This run uses the IHP SG13G2 PDK with a modified .lib file. The gates' delay, capacitance and power values were changed, so the results differ from those of the original IHP SG13G2. The other PDK files (.lef, .gds, wire RC) are unchanged.

### src/rtl/wb_pkg.sv
// Shared definitions for the writeback merge unit.
//   - wb_size_e : load size encodings (byte/half/word/double)
//   - wb_entry_t: queued writeback entry {reg_idx, data}, sized for the
//                 widest legal configuration (REG_W <= 8, DATA_WIDTH <= 64)
//   - wb_log2   : ceiling log2 for deriving pointer/index widths
//   - PTR_W/CH_W: pointer and channel-index widths of the default build
//                 (FIFO_DEPTH=4, NUM_CH=2)
package wb_pkg;

  typedef enum logic [1:0] {
    SZ_BYTE   = 2'b00,
    SZ_HALF   = 2'b01,
    SZ_WORD   = 2'b10,
    SZ_DOUBLE = 2'b11
  } wb_size_e;

  localparam int MAX_REG_W  = 8;
  localparam int MAX_DATA_W = 64;

  typedef struct packed {
    logic [MAX_REG_W-1:0]  reg_idx;
    logic [MAX_DATA_W-1:0] data;
  } wb_entry_t;

  function automatic int wb_log2(input int n);
    int r;
    r = 0;
    for (int i = 0; i < 31; i++) begin
      if ((1 << i) < n) r = i + 1;
    end
    return r;
  endfunction

  localparam int PTR_W = wb_log2(4);
  localparam int CH_W  = wb_log2(2);

endpackage

### src/rtl/wb_chan_fifo.sv
// Single-clock per-channel writeback FIFO.
// Ports: clock, reset (synchronous, active-low), push/din (write side),
//        pop/head (read side, head is the current oldest entry),
//        full, empty, count (occupancy 0..DEPTH).
// Push while full and pop while empty are ignored.
module wb_chan_fifo
  import wb_pkg::*;
#(
  parameter int DEPTH = 4
) (
  input  logic                       clock,
  input  logic                       reset,
  input  logic                       push,
  input  wb_entry_t                  din,
  input  logic                       pop,
  output wb_entry_t                  head,
  output logic                       full,
  output logic                       empty,
  output logic [wb_log2(DEPTH):0]    count
);

  localparam int AW = wb_log2(DEPTH);

  wb_entry_t         mem [DEPTH];
  logic [AW-1:0]     wr_ptr;
  logic [AW-1:0]     rd_ptr;
  logic              do_push;
  logic              do_pop;

  assign full    = (count == (AW+1)'(DEPTH));
  assign empty   = (count == '0);
  assign do_push = push & ~full;
  assign do_pop  = pop & ~empty;
  assign head    = mem[rd_ptr];

  always_ff @(posedge clock) begin
    if (!reset) begin
      wr_ptr <= '0;
      rd_ptr <= '0;
      count  <= '0;
    end else begin
      if (do_push) begin
        mem[wr_ptr] <= din;
        wr_ptr      <= wr_ptr + 1'b1;
      end
      if (do_pop) rd_ptr <= rd_ptr + 1'b1;
      count <= count + (AW+1)'(do_push) - (AW+1)'(do_pop);
    end
  end

endmodule

### src/rtl/wb_merge_unit.sv
// Multi-channel writeback merge unit.
// Formats each channel's result at enqueue (ALU pass-through or load data
// lane-selected and zero/sign-extended), buffers it in a per-channel FIFO,
// and round-robin arbitrates FIFO heads onto one register-file write port.
// Ports: clock, reset (sync, active-low); per-channel ch_valid/ch_ready
//        handshake with ch_write, ch_sel, ch_reg, ch_alu, ch_mem, ch_size,
//        ch_unsigned, ch_addr_lo; registered write/write_reg/write_data;
//        busy (any FIFO non-empty); retire_count; report (trace enable).
// Build option: define WB_TRACE_EN to add a cycle counter and a per-cycle
// $display trace while report==1. Without it, report is ignored.
module wb_merge_unit
  import wb_pkg::*;
#(
  parameter int CORE       = 0,
  parameter int DATA_WIDTH = 32,
  parameter int NUM_CH     = 2,
  parameter int FIFO_DEPTH = 4,
  parameter int REG_W      = 5
) (
  input  logic                         clock,
  input  logic                         reset,
  input  logic [NUM_CH-1:0]            ch_valid,
  output logic [NUM_CH-1:0]            ch_ready,
  input  logic [NUM_CH-1:0]            ch_write,
  input  logic [NUM_CH-1:0]            ch_sel,
  input  logic [NUM_CH*REG_W-1:0]      ch_reg,
  input  logic [NUM_CH*DATA_WIDTH-1:0] ch_alu,
  input  logic [NUM_CH*DATA_WIDTH-1:0] ch_mem,
  input  logic [NUM_CH*2-1:0]          ch_size,
  input  logic [NUM_CH-1:0]            ch_unsigned,
  input  logic [NUM_CH*3-1:0]          ch_addr_lo,
  output logic                         write,
  output logic [REG_W-1:0]             write_reg,
  output logic [DATA_WIDTH-1:0]        write_data,
  output logic                         busy,
  output logic [31:0]                  retire_count,
  input  logic                         report
);

  localparam int AW = wb_log2(FIFO_DEPTH);
  localparam int GW = (NUM_CH > 1) ? wb_log2(NUM_CH) : 1;

  // Byte-offset masks: a half aligns to an even byte, a word on a 64-bit
  // bus is picked by addr[2] only, and a 32-bit word is always the low word.
  localparam logic [2:0] BYTE_MASK = 3'(DATA_WIDTH/8 - 1);
  localparam logic [2:0] HALF_MASK = 3'(DATA_WIDTH/8 - 2);
  localparam logic [2:0] WORD_MASK = (DATA_WIDTH == 64) ? 3'b100 : 3'b000;

  function automatic logic [DATA_WIDTH-1:0] fmt_load(
    input logic [DATA_WIDTH-1:0] raw,
    input wb_size_e              size,
    input logic                  uns,
    input logic [2:0]            addr
  );
    logic [2:0]  lane;
    logic [63:0] wide;
    logic [63:0] ext;
    case (size)
      SZ_BYTE: lane = addr & BYTE_MASK;
      SZ_HALF: lane = addr & HALF_MASK;
      SZ_WORD: lane = addr & WORD_MASK;
      default: lane = 3'b000;
    endcase
    wide = 64'(raw) >> {lane, 3'b000};
    case (size)
      SZ_BYTE: ext = {{56{~uns & wide[7]}},  wide[7:0]};
      SZ_HALF: ext = {{48{~uns & wide[15]}}, wide[15:0]};
      SZ_WORD: ext = {{32{~uns & wide[31]}}, wide[31:0]};
      default: ext = (DATA_WIDTH == 64) ? wide : {{32{~uns & wide[31]}}, wide[31:0]};
    endcase
    return DATA_WIDTH'(ext);
  endfunction

  wb_entry_t         head [NUM_CH];
  logic [AW:0]       occ  [NUM_CH];
  logic [NUM_CH-1:0] full;
  logic [NUM_CH-1:0] empty;
  logic [NUM_CH-1:0] push;
  logic [NUM_CH-1:0] pop;
  logic [GW-1:0]     rr_ptr;
  logic [GW-1:0]     grant;
  logic [GW-1:0]     rr_next;
  logic              any;

  for (genvar c = 0; c < NUM_CH; c++) begin : g_ch
    wb_entry_t ent;

    always_comb begin
      ent         = '0;
      ent.reg_idx = MAX_REG_W'(ch_reg[c*REG_W +: REG_W]);
      ent.data    = MAX_DATA_W'(ch_sel[c] ?
                      fmt_load(ch_mem[c*DATA_WIDTH +: DATA_WIDTH],
                               wb_size_e'(ch_size[c*2 +: 2]),
                               ch_unsigned[c],
                               ch_addr_lo[c*3 +: 3]) :
                      ch_alu[c*DATA_WIDTH +: DATA_WIDTH]);
    end

    assign ch_ready[c] = reset & ~full[c];
    // Entries that would not write the register file are accepted but dropped.
    assign push[c] = ch_valid[c] & ch_ready[c] & ch_write[c] &
                     (ch_reg[c*REG_W +: REG_W] != '0);

    wb_chan_fifo #(.DEPTH(FIFO_DEPTH)) u_fifo (
      .clock (clock),
      .reset (reset),
      .push  (push[c]),
      .din   (ent),
      .pop   (pop[c]),
      .head  (head[c]),
      .full  (full[c]),
      .empty (empty[c]),
      .count (occ[c])
    );
  end

  // First non-empty FIFO at or after rr_ptr, wrapping.
  always_comb begin
    int idx;
    idx   = 0;
    any   = 1'b0;
    grant = '0;
    pop   = '0;
    for (int i = 0; i < NUM_CH; i++) begin
      idx = int'(rr_ptr) + i;
      if (idx >= NUM_CH) idx = idx - NUM_CH;
      if (!any && !empty[idx]) begin
        any   = 1'b1;
        grant = GW'(idx);
      end
    end
    if (any) pop[grant] = 1'b1;
    rr_next = (grant == GW'(NUM_CH-1)) ? '0 : grant + 1'b1;
  end

  assign busy = |(~empty);

  always_ff @(posedge clock) begin
    if (!reset) begin
      rr_ptr       <= '0;
      write        <= 1'b0;
      write_reg    <= '0;
      write_data   <= '0;
      retire_count <= '0;
    end else if (any) begin
      rr_ptr       <= rr_next;
      write        <= 1'b1;
      write_reg    <= REG_W'(head[grant].reg_idx);
      write_data   <= DATA_WIDTH'(head[grant].data);
      retire_count <= retire_count + 32'd1;
    end else begin
      write        <= 1'b0;
      write_reg    <= '0;
      write_data   <= '0;
    end
  end

`ifdef WB_TRACE_EN
  logic [31:0] cycle_cnt;

  always_ff @(posedge clock) begin
    if (!reset) begin
      cycle_cnt <= '0;
    end else begin
      cycle_cnt <= cycle_cnt + 32'd1;
      if (report) begin
        $display("[WB%0d] cyc=%0d grant=%0d valid_grant=%0b write=%0b reg=%0d data=%h",
                 CORE, cycle_cnt, grant, any, write, write_reg, write_data);
        for (int c = 0; c < NUM_CH; c++) begin
          $display("[WB%0d]   ch%0d occ=%0d", CORE, c, occ[c]);
        end
      end
    end
  end
`else
  // Trace-only signals are tied off here so the default build stays quiet.
  logic unused_trace;
  always_comb begin
    unused_trace = report | (CORE < 0);
    for (int c = 0; c < NUM_CH; c++) begin
      unused_trace = unused_trace | (|occ[c]);
    end
  end
`endif

endmodule

### config.mk
export PLATFORM = ihp-sg13g2
export DESIGN_NAME = wb_merge_unit
export DESIGN_NICKNAME = d
export VERILOG_FILES = /design/src/rtl/wb_pkg.sv /design/src/rtl/wb_chan_fifo.sv /design/src/rtl/wb_merge_unit.sv
export SDC_FILE = /design/constraint.sdc
export NUM_CORES = 1
export LEC_CHECK = 0
export ABC_AREA = 1
export BUFFER_PORTS_ARGS = -buffer_cell sg13g2_buf_4
export CORE_MARGIN = 25
export CORE_UTILIZATION = 55
export CTS_CLUSTER_DIAMETER = 50
export DETAILED_ROUTE_END_ITERATION = 10
export LIB_FILES = /design/modified/sg13g2_stdcell_typ_1p20V_25C.lib
export PLACE_DENSITY = 0.88
export SLEW_MARGIN = 20
export SYNTH_ARGS = -nofsm -noshare
export SYNTH_HDL_FRONTEND = slang
export SYNTH_SLANG_ARGS = --single-unit
### constraint.sdc
create_clock -name clock -period 3 [get_ports clock]
set_clock_uncertainty 0.15 [all_clocks]
set_input_delay 0.6 -clock clock [delete_from_list [all_inputs] [get_ports clock]]
set_output_delay 0.6 -clock clock [all_outputs]
set_load 0.02 [all_outputs]
### ihp-sg13g2_excerpts/config.mk
# Some lines of ihp-sg13g2/config.mk
# A value set with ?= is a default, which the design's own settings replace.
export DONT_USE_CELLS += \
sg13g2_lgcp_1 \
sg13g2_sighold \
sg13g2_slgcp_1 \
sg13g2_dfrbp_2
export IO_PLACER_V ?= Metal2
export IO_PLACER_H ?= Metal3
export CORE_MARGIN ?= 17.5
export PLACE_DENSITY ?= 0.65
export MIN_ROUTING_LAYER    ?= Metal2
export MAX_ROUTING_LAYER    ?= Metal5
### ihp-sg13g2_excerpts/tech.lef
# Some lines of ihp-sg13g2/lef/sg13g2_tech.lef
LAYER Metal1
  TYPE ROUTING ;
  DIRECTION HORIZONTAL ;
  PITCH 0.42 ;
  WIDTH 0.16 ;
END Metal1
LAYER Metal2
  TYPE ROUTING ;
  DIRECTION VERTICAL ;
  PITCH 0.48 ;
  WIDTH 0.20 ;
END Metal2
LAYER Metal3
  TYPE ROUTING ;
  DIRECTION HORIZONTAL ;
  PITCH 0.42 ;
  WIDTH 0.20 ;
END Metal3
LAYER Metal4
  TYPE ROUTING ;
  DIRECTION VERTICAL ;
  PITCH 0.48 ;
  WIDTH 0.20 ;
END Metal4
LAYER Metal5
  TYPE ROUTING ;
  DIRECTION HORIZONTAL ;
  PITCH 0.42 ;
  WIDTH 0.20 ;
END Metal5
# Some lines of ihp-sg13g2/lef/sg13g2_stdcell.lef
SITE CoreSite
  CLASS CORE ;
  SIZE 0.48 BY 3.78 ;
END CoreSite
### ihp-sg13g2_excerpts/setRC.tcl
# Some lines of ihp-sg13g2/setRC.tcl
# Resistance in kohm and capacitance in pF, per um of wire. Final timing uses extracted values instead.
set_layer_rc -layer Metal2 -resistance 2.53519E-03 -capacitance 1.69121E-04
set_layer_rc -layer Metal3 -resistance 1.54329E-03 -capacitance 1.82832E-04
set_layer_rc -layer Metal4 -resistance 6.31424E-04 -capacitance 1.66454E-04
set_layer_rc -layer Metal5 -resistance 6.84051E-04 -capacitance 8.57431E-05
set_wire_rc -signal -resistance 2.07259E-03 -capacitance 1.73072E-04
set_wire_rc -clock -resistance 2.48603E-03 -capacitance 1.44812E-04
### ihp-sg13g2_excerpts/modified/cells.lib
/* modified .lib: these are not the original PDK's values */
/* Excerpt of the modified library that the flow read. It holds, for a selection of cell families,
   the type with the most total area after synthesis. Some cells of the worst setup path after
   synthesis are included. Some of that path's arcs have their delay table, with only the index
   points near the path's slews and loads. Of an arc's conditions, only those that set its delay on
   the path are kept. Further tables are examples, with their first few index points only. Other
   cells, attributes and tables are omitted. */
/* /design/modified/sg13g2_stdcell_typ_1p20V_25C.lib (modified) */
library (sg13g2_stdcell_typ_1p20V_25C) {
  delay_model : table_lookup;
  capacitive_load_unit (1,pf);
  leakage_power_unit : "1pW";
  time_unit : "1ns";
  voltage_unit : "1V";
  nom_voltage : 1.2;
  power_lut_template (POWER_7x7ds1) {
    variable_1 : input_transition_time;
    variable_2 : total_output_net_capacitance;
  }
  lu_table_template (TIMING_DELAY_7x7ds1) {
    variable_1 : input_net_transition;
    variable_2 : total_output_net_capacitance;
  }
  power_lut_template (passive_POWER_7x1ds1) {
    variable_1 : input_transition_time;
  }
  cell (sg13g2_a21oi_1) {
    area : 9.072;
    cell_leakage_power : 185.453;
    pin (Y) {
      direction : "output";
      function : "!((A1*A2)+B1)";
      max_capacitance : 0.3;
      timing () {
        related_pin : "A1";
        timing_sense : negative_unate;
        timing_type : combinational;
        cell_fall (TIMING_DELAY_7x7ds1) {
          index_1 ("0.0186, 0.0966, 0.174");
          index_2 ("0.001, 0.0234");
          values ( \
            "0.0315898, 0.107422", \
            "0.0549061, 0.14103", \
            "0.069493, 0.170589" \
          );
        }
      }
      internal_power () {
        related_pin : "B1";
        rise_power (POWER_7x7ds1) {
          index_1 ("0.0186, 0.0966");
          index_2 ("0.001, 0.0234, 0.039");
          values ( \
            "0.00180792, 0.00216864, 0.00213536", \
            "0.00176, 0.00196801, 0.00200673" \
          );
        }
      }
    }
    pin (A1) {
      direction : "input";
      capacitance : 0.00385782;
    }
    pin (A2) {
      direction : "input";
      capacitance : 0.00390335;
    }
    pin (B1) {
      direction : "input";
      capacitance : 0.00368421;
    }
  }
  cell (sg13g2_and2_1) {
    area : 9.072;
    cell_leakage_power : 202.287;
    pin (X) {
      direction : "output";
      function : "(A*B)";
      max_capacitance : 0.3;
      timing () {
        related_pin : "A";
        timing_sense : positive_unate;
        timing_type : combinational;
        cell_rise (TIMING_DELAY_7x7ds1) {
          index_1 ("0.0186, 0.0966");
          index_2 ("0.001, 0.0234, 0.039");
          values ( \
            "0.0570158, 0.116171, 0.153755", \
            "0.084699, 0.144691, 0.18221" \
          );
        }
      }
    }
    pin (A) {
      direction : "input";
      capacitance : 0.00366129;
    }
    pin (B) {
      direction : "input";
      capacitance : 0.00365201;
    }
  }
  cell (sg13g2_buf_1) {
    area : 7.2576;
    cell_leakage_power : 209.602;
    pin (X) {
      direction : "output";
      function : "A";
      max_capacitance : 0.3;
    }
    pin (A) {
      direction : "input";
      capacitance : 0.0024671;
    }
  }
  cell (sg13g2_buf_4) {
    area : 14.5152;
    pin (X) {
      direction : "output";
      function : "A";
      max_capacitance : 1.2;
      timing () {
        related_pin : "A";
        timing_sense : positive_unate;
        timing_type : combinational;
        cell_rise (TIMING_DELAY_7x7ds1) {
          index_1 ("0.0186, 0.0966");
          index_2 ("0.001, 0.0936");
          values ( \
            "0.077949, 0.161119", \
            "0.123818, 0.208289" \
          );
        }
      }
    }
    pin (A) {
      direction : "input";
      capacitance : 0.00403534;
    }
  }
  cell (sg13g2_dfrbpq_1) {
    area : 48.9888;
    cell_leakage_power : 469.675;
    pin (Q) {
      direction : "output";
      function : "IQ";
      max_capacitance : 0.3;
      timing () {
        related_pin : "CLK";
        timing_sense : non_unate;
        timing_type : rising_edge;
        cell_rise (TIMING_DELAY_7x7ds1) {
          index_1 ("0.0186, 0.0966");
          index_2 ("0.001, 0.0234, 0.039");
          values ( \
            "0.24072, 0.341196, 0.407903", \
            "0.29858, 0.399941, 0.466826" \
          );
        }
      }
    }
    pin (CLK) {
      direction : "input";
      capacitance : 0.00301895;
      internal_power () {
        rise_power (passive_POWER_7x1ds1) {
          index_1 ("0.0186, 0.0966, 0.174");
          values ( \
            "0.0108259, 0.0104473, 0.0104732" \
          );
        }
      }
    }
    pin (D) {
      direction : "input";
      capacitance : 0.00154739;
    }
    pin (RESET_B) {
      direction : "input";
      capacitance : 0.00554446;
    }
    ff (IQ,IQN) {
      clear : "RESET_B'";
      clocked_on : "CLK";
      next_state : "D";
    }
  }
  cell (sg13g2_inv_1) {
    area : 5.4432;
    cell_leakage_power : 61.1131;
    pin (Y) {
      direction : "output";
      function : "!(A)";
      max_capacitance : 0.3;
    }
    pin (A) {
      direction : "input";
      capacitance : 0.00421515;
    }
  }
  cell (sg13g2_inv_4) {
    area : 10.8864;
    pin (Y) {
      direction : "output";
      function : "!(A)";
      max_capacitance : 1.2;
      timing () {
        related_pin : "A";
        timing_sense : negative_unate;
        timing_type : combinational;
        cell_rise (TIMING_DELAY_7x7ds1) {
          index_1 ("0.0186, 0.0966, 0.174");
          index_2 ("0.001, 0.0936");
          values ( \
            "0.0170442, 0.0860978", \
            "0.0316873, 0.12936", \
            "0.0387303, 0.163547" \
          );
        }
      }
    }
    pin (A) {
      direction : "input";
      capacitance : 0.016495;
    }
  }
  cell (sg13g2_nand2_1) {
    area : 7.2576;
    cell_leakage_power : 117.806;
    pin (Y) {
      direction : "output";
      function : "!(A*B)";
      max_capacitance : 0.3;
      timing () {
        related_pin : "A";
        timing_sense : negative_unate;
        timing_type : combinational;
        cell_fall (TIMING_DELAY_7x7ds1) {
          index_1 ("0.0186, 0.0966");
          index_2 ("0.001, 0.0234");
          values ( \
            "0.0370836, 0.152695", \
            "0.0651054, 0.203687" \
          );
        }
      }
    }
    pin (A) {
      direction : "input";
      capacitance : 0.00323224;
    }
    pin (B) {
      direction : "input";
      capacitance : 0.00333549;
    }
  }
  cell (sg13g2_nor2_1) {
    area : 7.2576;
    cell_leakage_power : 83.7527;
    pin (Y) {
      direction : "output";
      function : "!(A+B)";
      max_capacitance : 0.3;
      timing () {
        related_pin : "B";
        timing_sense : negative_unate;
        timing_type : combinational;
        cell_fall (TIMING_DELAY_7x7ds1) {
          index_1 ("0.0186, 0.0966, 0.174");
          index_2 ("0.001, 0.0234");
          values ( \
            "0.0304948, 0.102499", \
            "0.0600431, 0.166496", \
            "0.0758156, 0.214278" \
          );
        }
      }
      internal_power () {
        related_pin : "B";
        rise_power (POWER_7x7ds1) {
          index_1 ("0.0186, 0.0966, 0.174");
          index_2 ("0.001, 0.0234");
          values ( \
            "0.00173909, 0.00206437", \
            "0.00167415, 0.00186717", \
            "0.00179412, 0.00184995" \
          );
        }
      }
    }
    pin (A) {
      direction : "input";
      capacitance : 0.00294946;
    }
    pin (B) {
      direction : "input";
      capacitance : 0.00283149;
    }
  }
  cell (sg13g2_o21ai_1) {
    area : 9.072;
    cell_leakage_power : 132.972;
    pin (Y) {
      direction : "output";
      function : "!((A1+A2)*B1)";
      max_capacitance : 0.3;
      timing () {
        related_pin : "B1";
        timing_sense : negative_unate;
        timing_type : combinational;
        when : "(!A1 * A2)";
        cell_fall (TIMING_DELAY_7x7ds1) {
          index_1 ("0.0186, 0.0966, 0.174");
          index_2 ("0.001, 0.0234");
          values ( \
            "0.0265633, 0.109116", \
            "0.0446473, 0.143467", \
            "0.0542502, 0.172832" \
          );
        }
      }
    }
    pin (A1) {
      direction : "input";
      capacitance : 0.0032704;
    }
    pin (A2) {
      direction : "input";
      capacitance : 0.00324038;
    }
    pin (B1) {
      direction : "input";
      capacitance : 0.00311334;
    }
  }
  cell (sg13g2_or2_1) {
    area : 9.072;
    cell_leakage_power : 133.278;
    pin (X) {
      direction : "output";
      function : "(A+B)";
      max_capacitance : 0.3;
      timing () {
        related_pin : "B";
        timing_sense : positive_unate;
        timing_type : combinational;
        cell_rise (TIMING_DELAY_7x7ds1) {
          index_1 ("0.0186, 0.0966, 0.174");
          index_2 ("0.001, 0.0234");
          values ( \
            "0.0490593, 0.110747", \
            "0.0811827, 0.143526", \
            "0.101325, 0.164461" \
          );
        }
      }
    }
    pin (A) {
      direction : "input";
      capacitance : 0.00320937;
    }
    pin (B) {
      direction : "input";
      capacitance : 0.00298626;
    }
  }
  cell (sg13g2_tiehi) {
    area : 7.2576;
    cell_leakage_power : 104.519;
    pin (L_HI) {
      direction : "output";
      function : "1";
    }
  }
  cell (sg13g2_xnor2_1) {
    area : 14.5152;
    cell_leakage_power : 325.261;
    pin (Y) {
      direction : "output";
      function : "!(A^B)";
      max_capacitance : 0.3;
      timing () {
        related_pin : "A";
        timing_sense : non_unate;
        timing_type : combinational;
        cell_rise (TIMING_DELAY_7x7ds1) {
          index_1 ("0.0186, 0.0966");
          index_2 ("0.001, 0.0234, 0.039");
          values ( \
            "0.0576599, 0.1976, 0.292928", \
            "0.0868541, 0.231698, 0.327412" \
          );
        }
      }
    }
    pin (A) {
      direction : "input";
      capacitance : 0.00713967;
    }
    pin (B) {
      direction : "input";
      capacitance : 0.00646215;
    }
  }
}
(results with the modified .lib)
### Use of the excerpt's cells after synthesis

Instances and area:

| library cell | number | total area (um2) |
|---|---|---|
| dfrbpq_1 | 385 | 18860.7 |
| a21oi_1 | 552 | 5007.7 |
| nor2_1 | 364 | 2641.8 |
| o21ai_1 | 227 | 2059.3 |
| nand2_1 | 249 | 1807.1 |
| buf_1 | 115 | 834.6 |
| inv_1 | 133 | 723.9 |
| buf_4 | 22 | 319.3 |
| and2_1 | 10 | 90.7 |
| xnor2_1 | 5 | 72.6 |
| inv_4 | 4 | 43.5 |
| or2_1 | 1 | 9.1 |
| tiehi | 1 | 7.3 |
| other types (18) | 259 | 2872.2 |
| total | 2327 | 35350.0 |

### Slew, load and delay along the worst setup path after synthesis

OpenSTA, ideal clock, no wires.

| start of the path | value |
|---|---|
| kind | input-to-reg |
| input arrival | 0.6000 ns |

Arcs:

| library cell | pins | transitions | slew at the input (ns) | load (pF) | cell delay (ns) |
|---|---|---|---|---|---|
| buf_8 | A -> X | fall -> fall | 0.0000 | 0.0371 | 0.0735 |
| nor2_2 | A -> Y | fall -> rise | 0.0316 | 0.0042 | 0.0737 |
| buf_4 | A -> X | rise -> rise | 0.0506 | 0.0363 | 0.1287 |
| nand2_1 | A -> Y | rise -> fall | 0.0590 | 0.0039 | 0.0679 |
| buf_4 | A -> X | fall -> fall | 0.0514 | 0.0316 | 0.1095 |
| inv_4 | A -> Y | fall -> rise | 0.0435 | 0.0267 | 0.0434 |
| nor2_1 | B -> Y | rise -> fall | 0.0395 | 0.0039 | 0.0488 |
| buf_4 | A -> X | fall -> fall | 0.0674 | 0.0262 | 0.1138 |
| a22oi_1 | A2 -> Y | fall -> rise | 0.0398 | 0.0065 | 0.0814 |
| or2_1 | B -> X | rise -> rise | 0.0846 | 0.0042 | 0.0852 |
| buf_4 | A -> X | rise -> rise | 0.0282 | 0.0303 | 0.1099 |
| buf_8 | A -> X | rise -> rise | 0.0520 | 0.0323 | 0.0928 |
| o21ai_1 | B1 -> Y | rise -> fall | 0.0340 | 0.0031 | 0.0380 |
| o21ai_1 | A2 -> Y | fall -> rise | 0.0470 | 0.0029 | 0.0720 |
| buf_2 | A -> X | rise -> rise | 0.0605 | 0.0153 | 0.1081 |
| a21oi_1 | A1 -> Y | rise -> fall | 0.0486 | 0.0016 | 0.0425 |

| end of the path | value |
|---|---|
| arrival | 1.8894 ns |
| data required time | 2.6623 ns |
| setup slack | 0.7729 ns |

(results with the modified .lib)
==> flow_metrics.py <==
metrics = {
    "power_and_ir_drop": {
        "power.share.sequential": 0.539,
        "power-per-cell-area_mw_per_mm2": 376,
        "worst_ir_drop_vdd_mv": 10.2,
        "power.switching_w": 0.00470,
        "p_total_w": 0.0167,
        "sw_frac_of_total": 0.282,
        "pwr-share-clk": 0.245,
        "intPower_w": 0.0120,
        "combPwrFrac": 0.216,
        "power.static_leakage_nw": 2490,
    },
    "timing": {
        "setup-tns-final_ns": 0,
        "rsz0062_at_grt": "no",
        "fin_crit_sh": 0.902,
        "layout_min_cycle_time_ns": 2.71,
        "finalSetupViolCount": 0,
        "worst_slew_margin_rel": 0.759,
        "worst_slack_ns": 0.295,
        "max_fanout_violation_count": 0,
        "final_hold_viol_count": 0,
        "final_max_slew_viol_count": 0,
        "tightestPinTransition_ns": 0.603,
        "max_freq_ghz": 0.370,
    },
    "grt": {
        "antenna_violations_before_repair": 0,
        "first_global_vias": 18004,
        "grt.overflow.total": 0,
        "groute.usage.overall": 0.112,
        "grt_max_degree": 9,
        "grt_pass1_wl_mm": 124,
    },
    "clock_tree": {
        "cts-hold-fix-buffers": 0,
        "max_clock_buf_depth": 3,
        "number_of_cts_inserted_buffers": 62,
        "clk_latency_ns": 0.39,
        "post_cts_resized": 0,
        "cts_htree_levels": 3,
        "root_buffer_selected_by_cts": "sg13g2_buf_8",
        "cts.sink_count": 385,
        "post_cts.repair.setup_buffers": 0,
        "tritoncts": "done",
        "worst_setup_hold_path_clk_slew_ns": 0.03,
    },
    "route": {
        "drt-initial-drc-count": 1133,
        "drt_pass1_iterations": 5,
        "detailroute.via_count": 18122,
        "wl_per_cell_um": 26.2,
        "metal2_length_mm": 40.7,
        "routed-wl-metal3_mm": 34.7,
        "drc_errors": 0,
        "route.detailed.vias_per_inst": 5.95,
        "ant_nets": 0,
        "metal4_wire_len_mm": 4.30,
        "postRouteWirelength_mm": 79.8,
    },
    "finish": {
        "finish.cell_count_without_fillers": 3046,
        "n_antenna_cell": 0,
        "post_route_cells_drive_above_1_share": 0.134,
        "layout-area-overhead-vs-synth_pct": 25.4,
        "fin_nets": 3185,
        "reg_top3": "g_ch.u_fifo.mem x296, retire_count x32, write_data x32",
        "largest_register_ff_count": 296,
        "top_register_by_number_of_flip_flops": "g_ch.u_fifo.mem",
        "final.fill_count": 2786,
        "mostFrequentLayoutCells": "sg13g2_a21oi_1, sg13g2_dfrbpq_1, sg13g2_tiehi",
        "mostFrequentLayoutCell": "sg13g2_a21oi_1",
    },
    "min_path": {
        "worstHoldPathType": "input pin to flip-flop",
        "hold_depth": 3,
    },
    "floorplan": {
        "rows": 66,
        "floorplan.initialDensity": 0.560,
        "ios": 232,
        "tapcell.inserted": 0,
        "die-height_um": 304,
        "die-width_um": 304,
        "total_die_area_mm2": 0.0921,
        "floorplan.core_area_mm2": 0.0631,
    },
    "status": {
        "run_status": "finished, final reports clean",
    },
    "synthesis": {
        "synth_seq_cells": 385,
        "ys_types": 31,
        "yosys_warnings": 1,
        "synth.largest_area_cell": "sg13g2_dfrbpq_1",
        "average_cell_area_after_synthesis_um2": 15.2,
        "seq_area_frac_synth": 0.534,
        "synth.cell_area_mm2": 0.0354,
        "yosys.area.top_type_share": 0.534,
        "yosys-top-cells-area": "sg13g2_dfrbpq_1, sg13g2_a21oi_1, sg13g2_nor2_1",
        "syn_inst": 2327,
    },
    "worst_setup_path": {
        "ff2ff_path_depth": 10,
        "cp.arrival_ns": 2.75,
        "crit_path_end_kind": "flip-flop",
        "worst_setup_path_type": "flip-flop to flip-flop",
        "worst_setup_path_start_kind": "flip-flop",
        "cp.required_ns": 3.05,
        "worstPathMaxFanout": 8,
    },
    "placement": {
        "hpwlAfterDp_mm": 62.2,
        "buffer_ports.inserted": 228,
        "preCtsSetupSlack_ns": 0.205,
        "placedCellCount": 2962,
        "place_congestion": 0.607,
    },
    "job": {
        "drv_cap": 0,
    },
}
-- metal layers --
metal | part of all wire | up-vias | track usage
Metal5 | 0.00054 | - | 0
Metal3 | 0.44 | 711 | 0.172
Metal1 | - | 9046 | -
Metal4 | 0.054 | 6 | 0.00330
Metal2 | 0.51 | 8359 | 0.283
-- final cells by class --
cell class | instances | area (um^2) | share of cell area
clock buffer | 81 | 3010 | 0.0680
timing repair buffer | 480 | 5410 | 0.122
multi-input combinational | 1571 | 13400 | 0.303
sequential | 385 | 18900 | 0.425
tie | 385 | 2790 | 0.0630
inverter | 141 | 797 | 0.0180
clock inverter | 3 | 21.8 | 0.000491
-- metrics by stage --
stage	hold slack [ns]	cell area [um^2]	util
floorplan	0.240	38100	-
global placement	0.259	41300	0.654
detailed placement	0.258	41300	0.654
CTS	0.226	44300	0.703
global route	0.226	44300	0.703
finish	0.263	44300	0.703
-- synth_stat cells --
cell / count
sg13g2_inv_2: 4
sg13g2_tiehi: 1
sg13g2_inv_1: 133
sg13g2_and3_2: 4
sg13g2_and2_2: 3
sg13g2_a22oi_1: 48
sg13g2_and3_1: 5
sg13g2_xnor2_1: 5
sg13g2_nor3_1: 23
sg13g2_nor2_1: 364
sg13g2_inv_4: 4
sg13g2_or2_1: 1
sg13g2_nand4_1: 2
sg13g2_o21ai_1: 227
sg13g2_nand2_1: 249
sg13g2_dfrbpq_1: 385
sg13g2_and2_1: 10
sg13g2_buf_8: 18
sg13g2_buf_2: 74
sg13g2_buf_4: 22
sg13g2_nor2b_2: 5
sg13g2_nand2b_1: 25
sg13g2_nor2b_1: 5
sg13g2_nor3_2: 7
sg13g2_and4_1: 1
sg13g2_a21oi_1: 552
sg13g2_nor2_2: 14
sg13g2_buf_1: 115
sg13g2_nand2_2: 11
sg13g2_a21oi_2: 4
sg13g2_nand3_1: 6
-- final timing paths --
kind / startpoint / end / slack (ns)
worst max-delay path: g_ch[0].u_fifo.count[1] / g_ch[0].u_fifo.mem[3][2] / 0.29
worst min-delay path: ch_reg[4] / g_ch[0].u_fifo.mem[1][36] / 0.26
worst max register to register: g_ch[0].u_fifo.count[1] / g_ch[0].u_fifo.mem[3][2] / 0.29
worst min register to register: g_ch[0].u_fifo.mem[1][32] / g_ch[0].u_fifo.mem[1][32] / 0.28
-- kinds of logic after synthesis --
logic type	after synthesis	share of synthesized area
and+or+nand+nor	735	0.162
xor gates and xnor gates	5	0.00205
buffers and inverters	370	0.0862
DFF	385	0.534
other	1	0.000205
AOI/OAI and AO/OA	831	0.216
-- power groups by stage --
stage               registers [W]  clock network (W)  logic, W
floorplan                 0.00895                  0   0.00225
global placement          0.00898                  0   0.00330
detailed placement        0.00903                  0   0.00347
CTS                       0.00898            0.00409   0.00354
global route              0.00907            0.00428   0.00401
finish                    0.00899            0.00409   0.00360
-- worst max-delay path, stage by stage (launching register included) --
cell	delay, ns
sg13g2_dfrbpq_1	0.39
sg13g2_nor2_1	0.11
sg13g2_a21oi_1	0.11
sg13g2_nand3_1	0.17
sg13g2_nor2b_1	0.22
sg13g2_nand2_1	0.22
sg13g2_nor2_1	0.46
sg13g2_buf_1	0.25
sg13g2_buf_1	0.24
sg13g2_nor2_1	0.13
sg13g2_a21oi_1	0.07
Power figures use the tool's default switching activity.
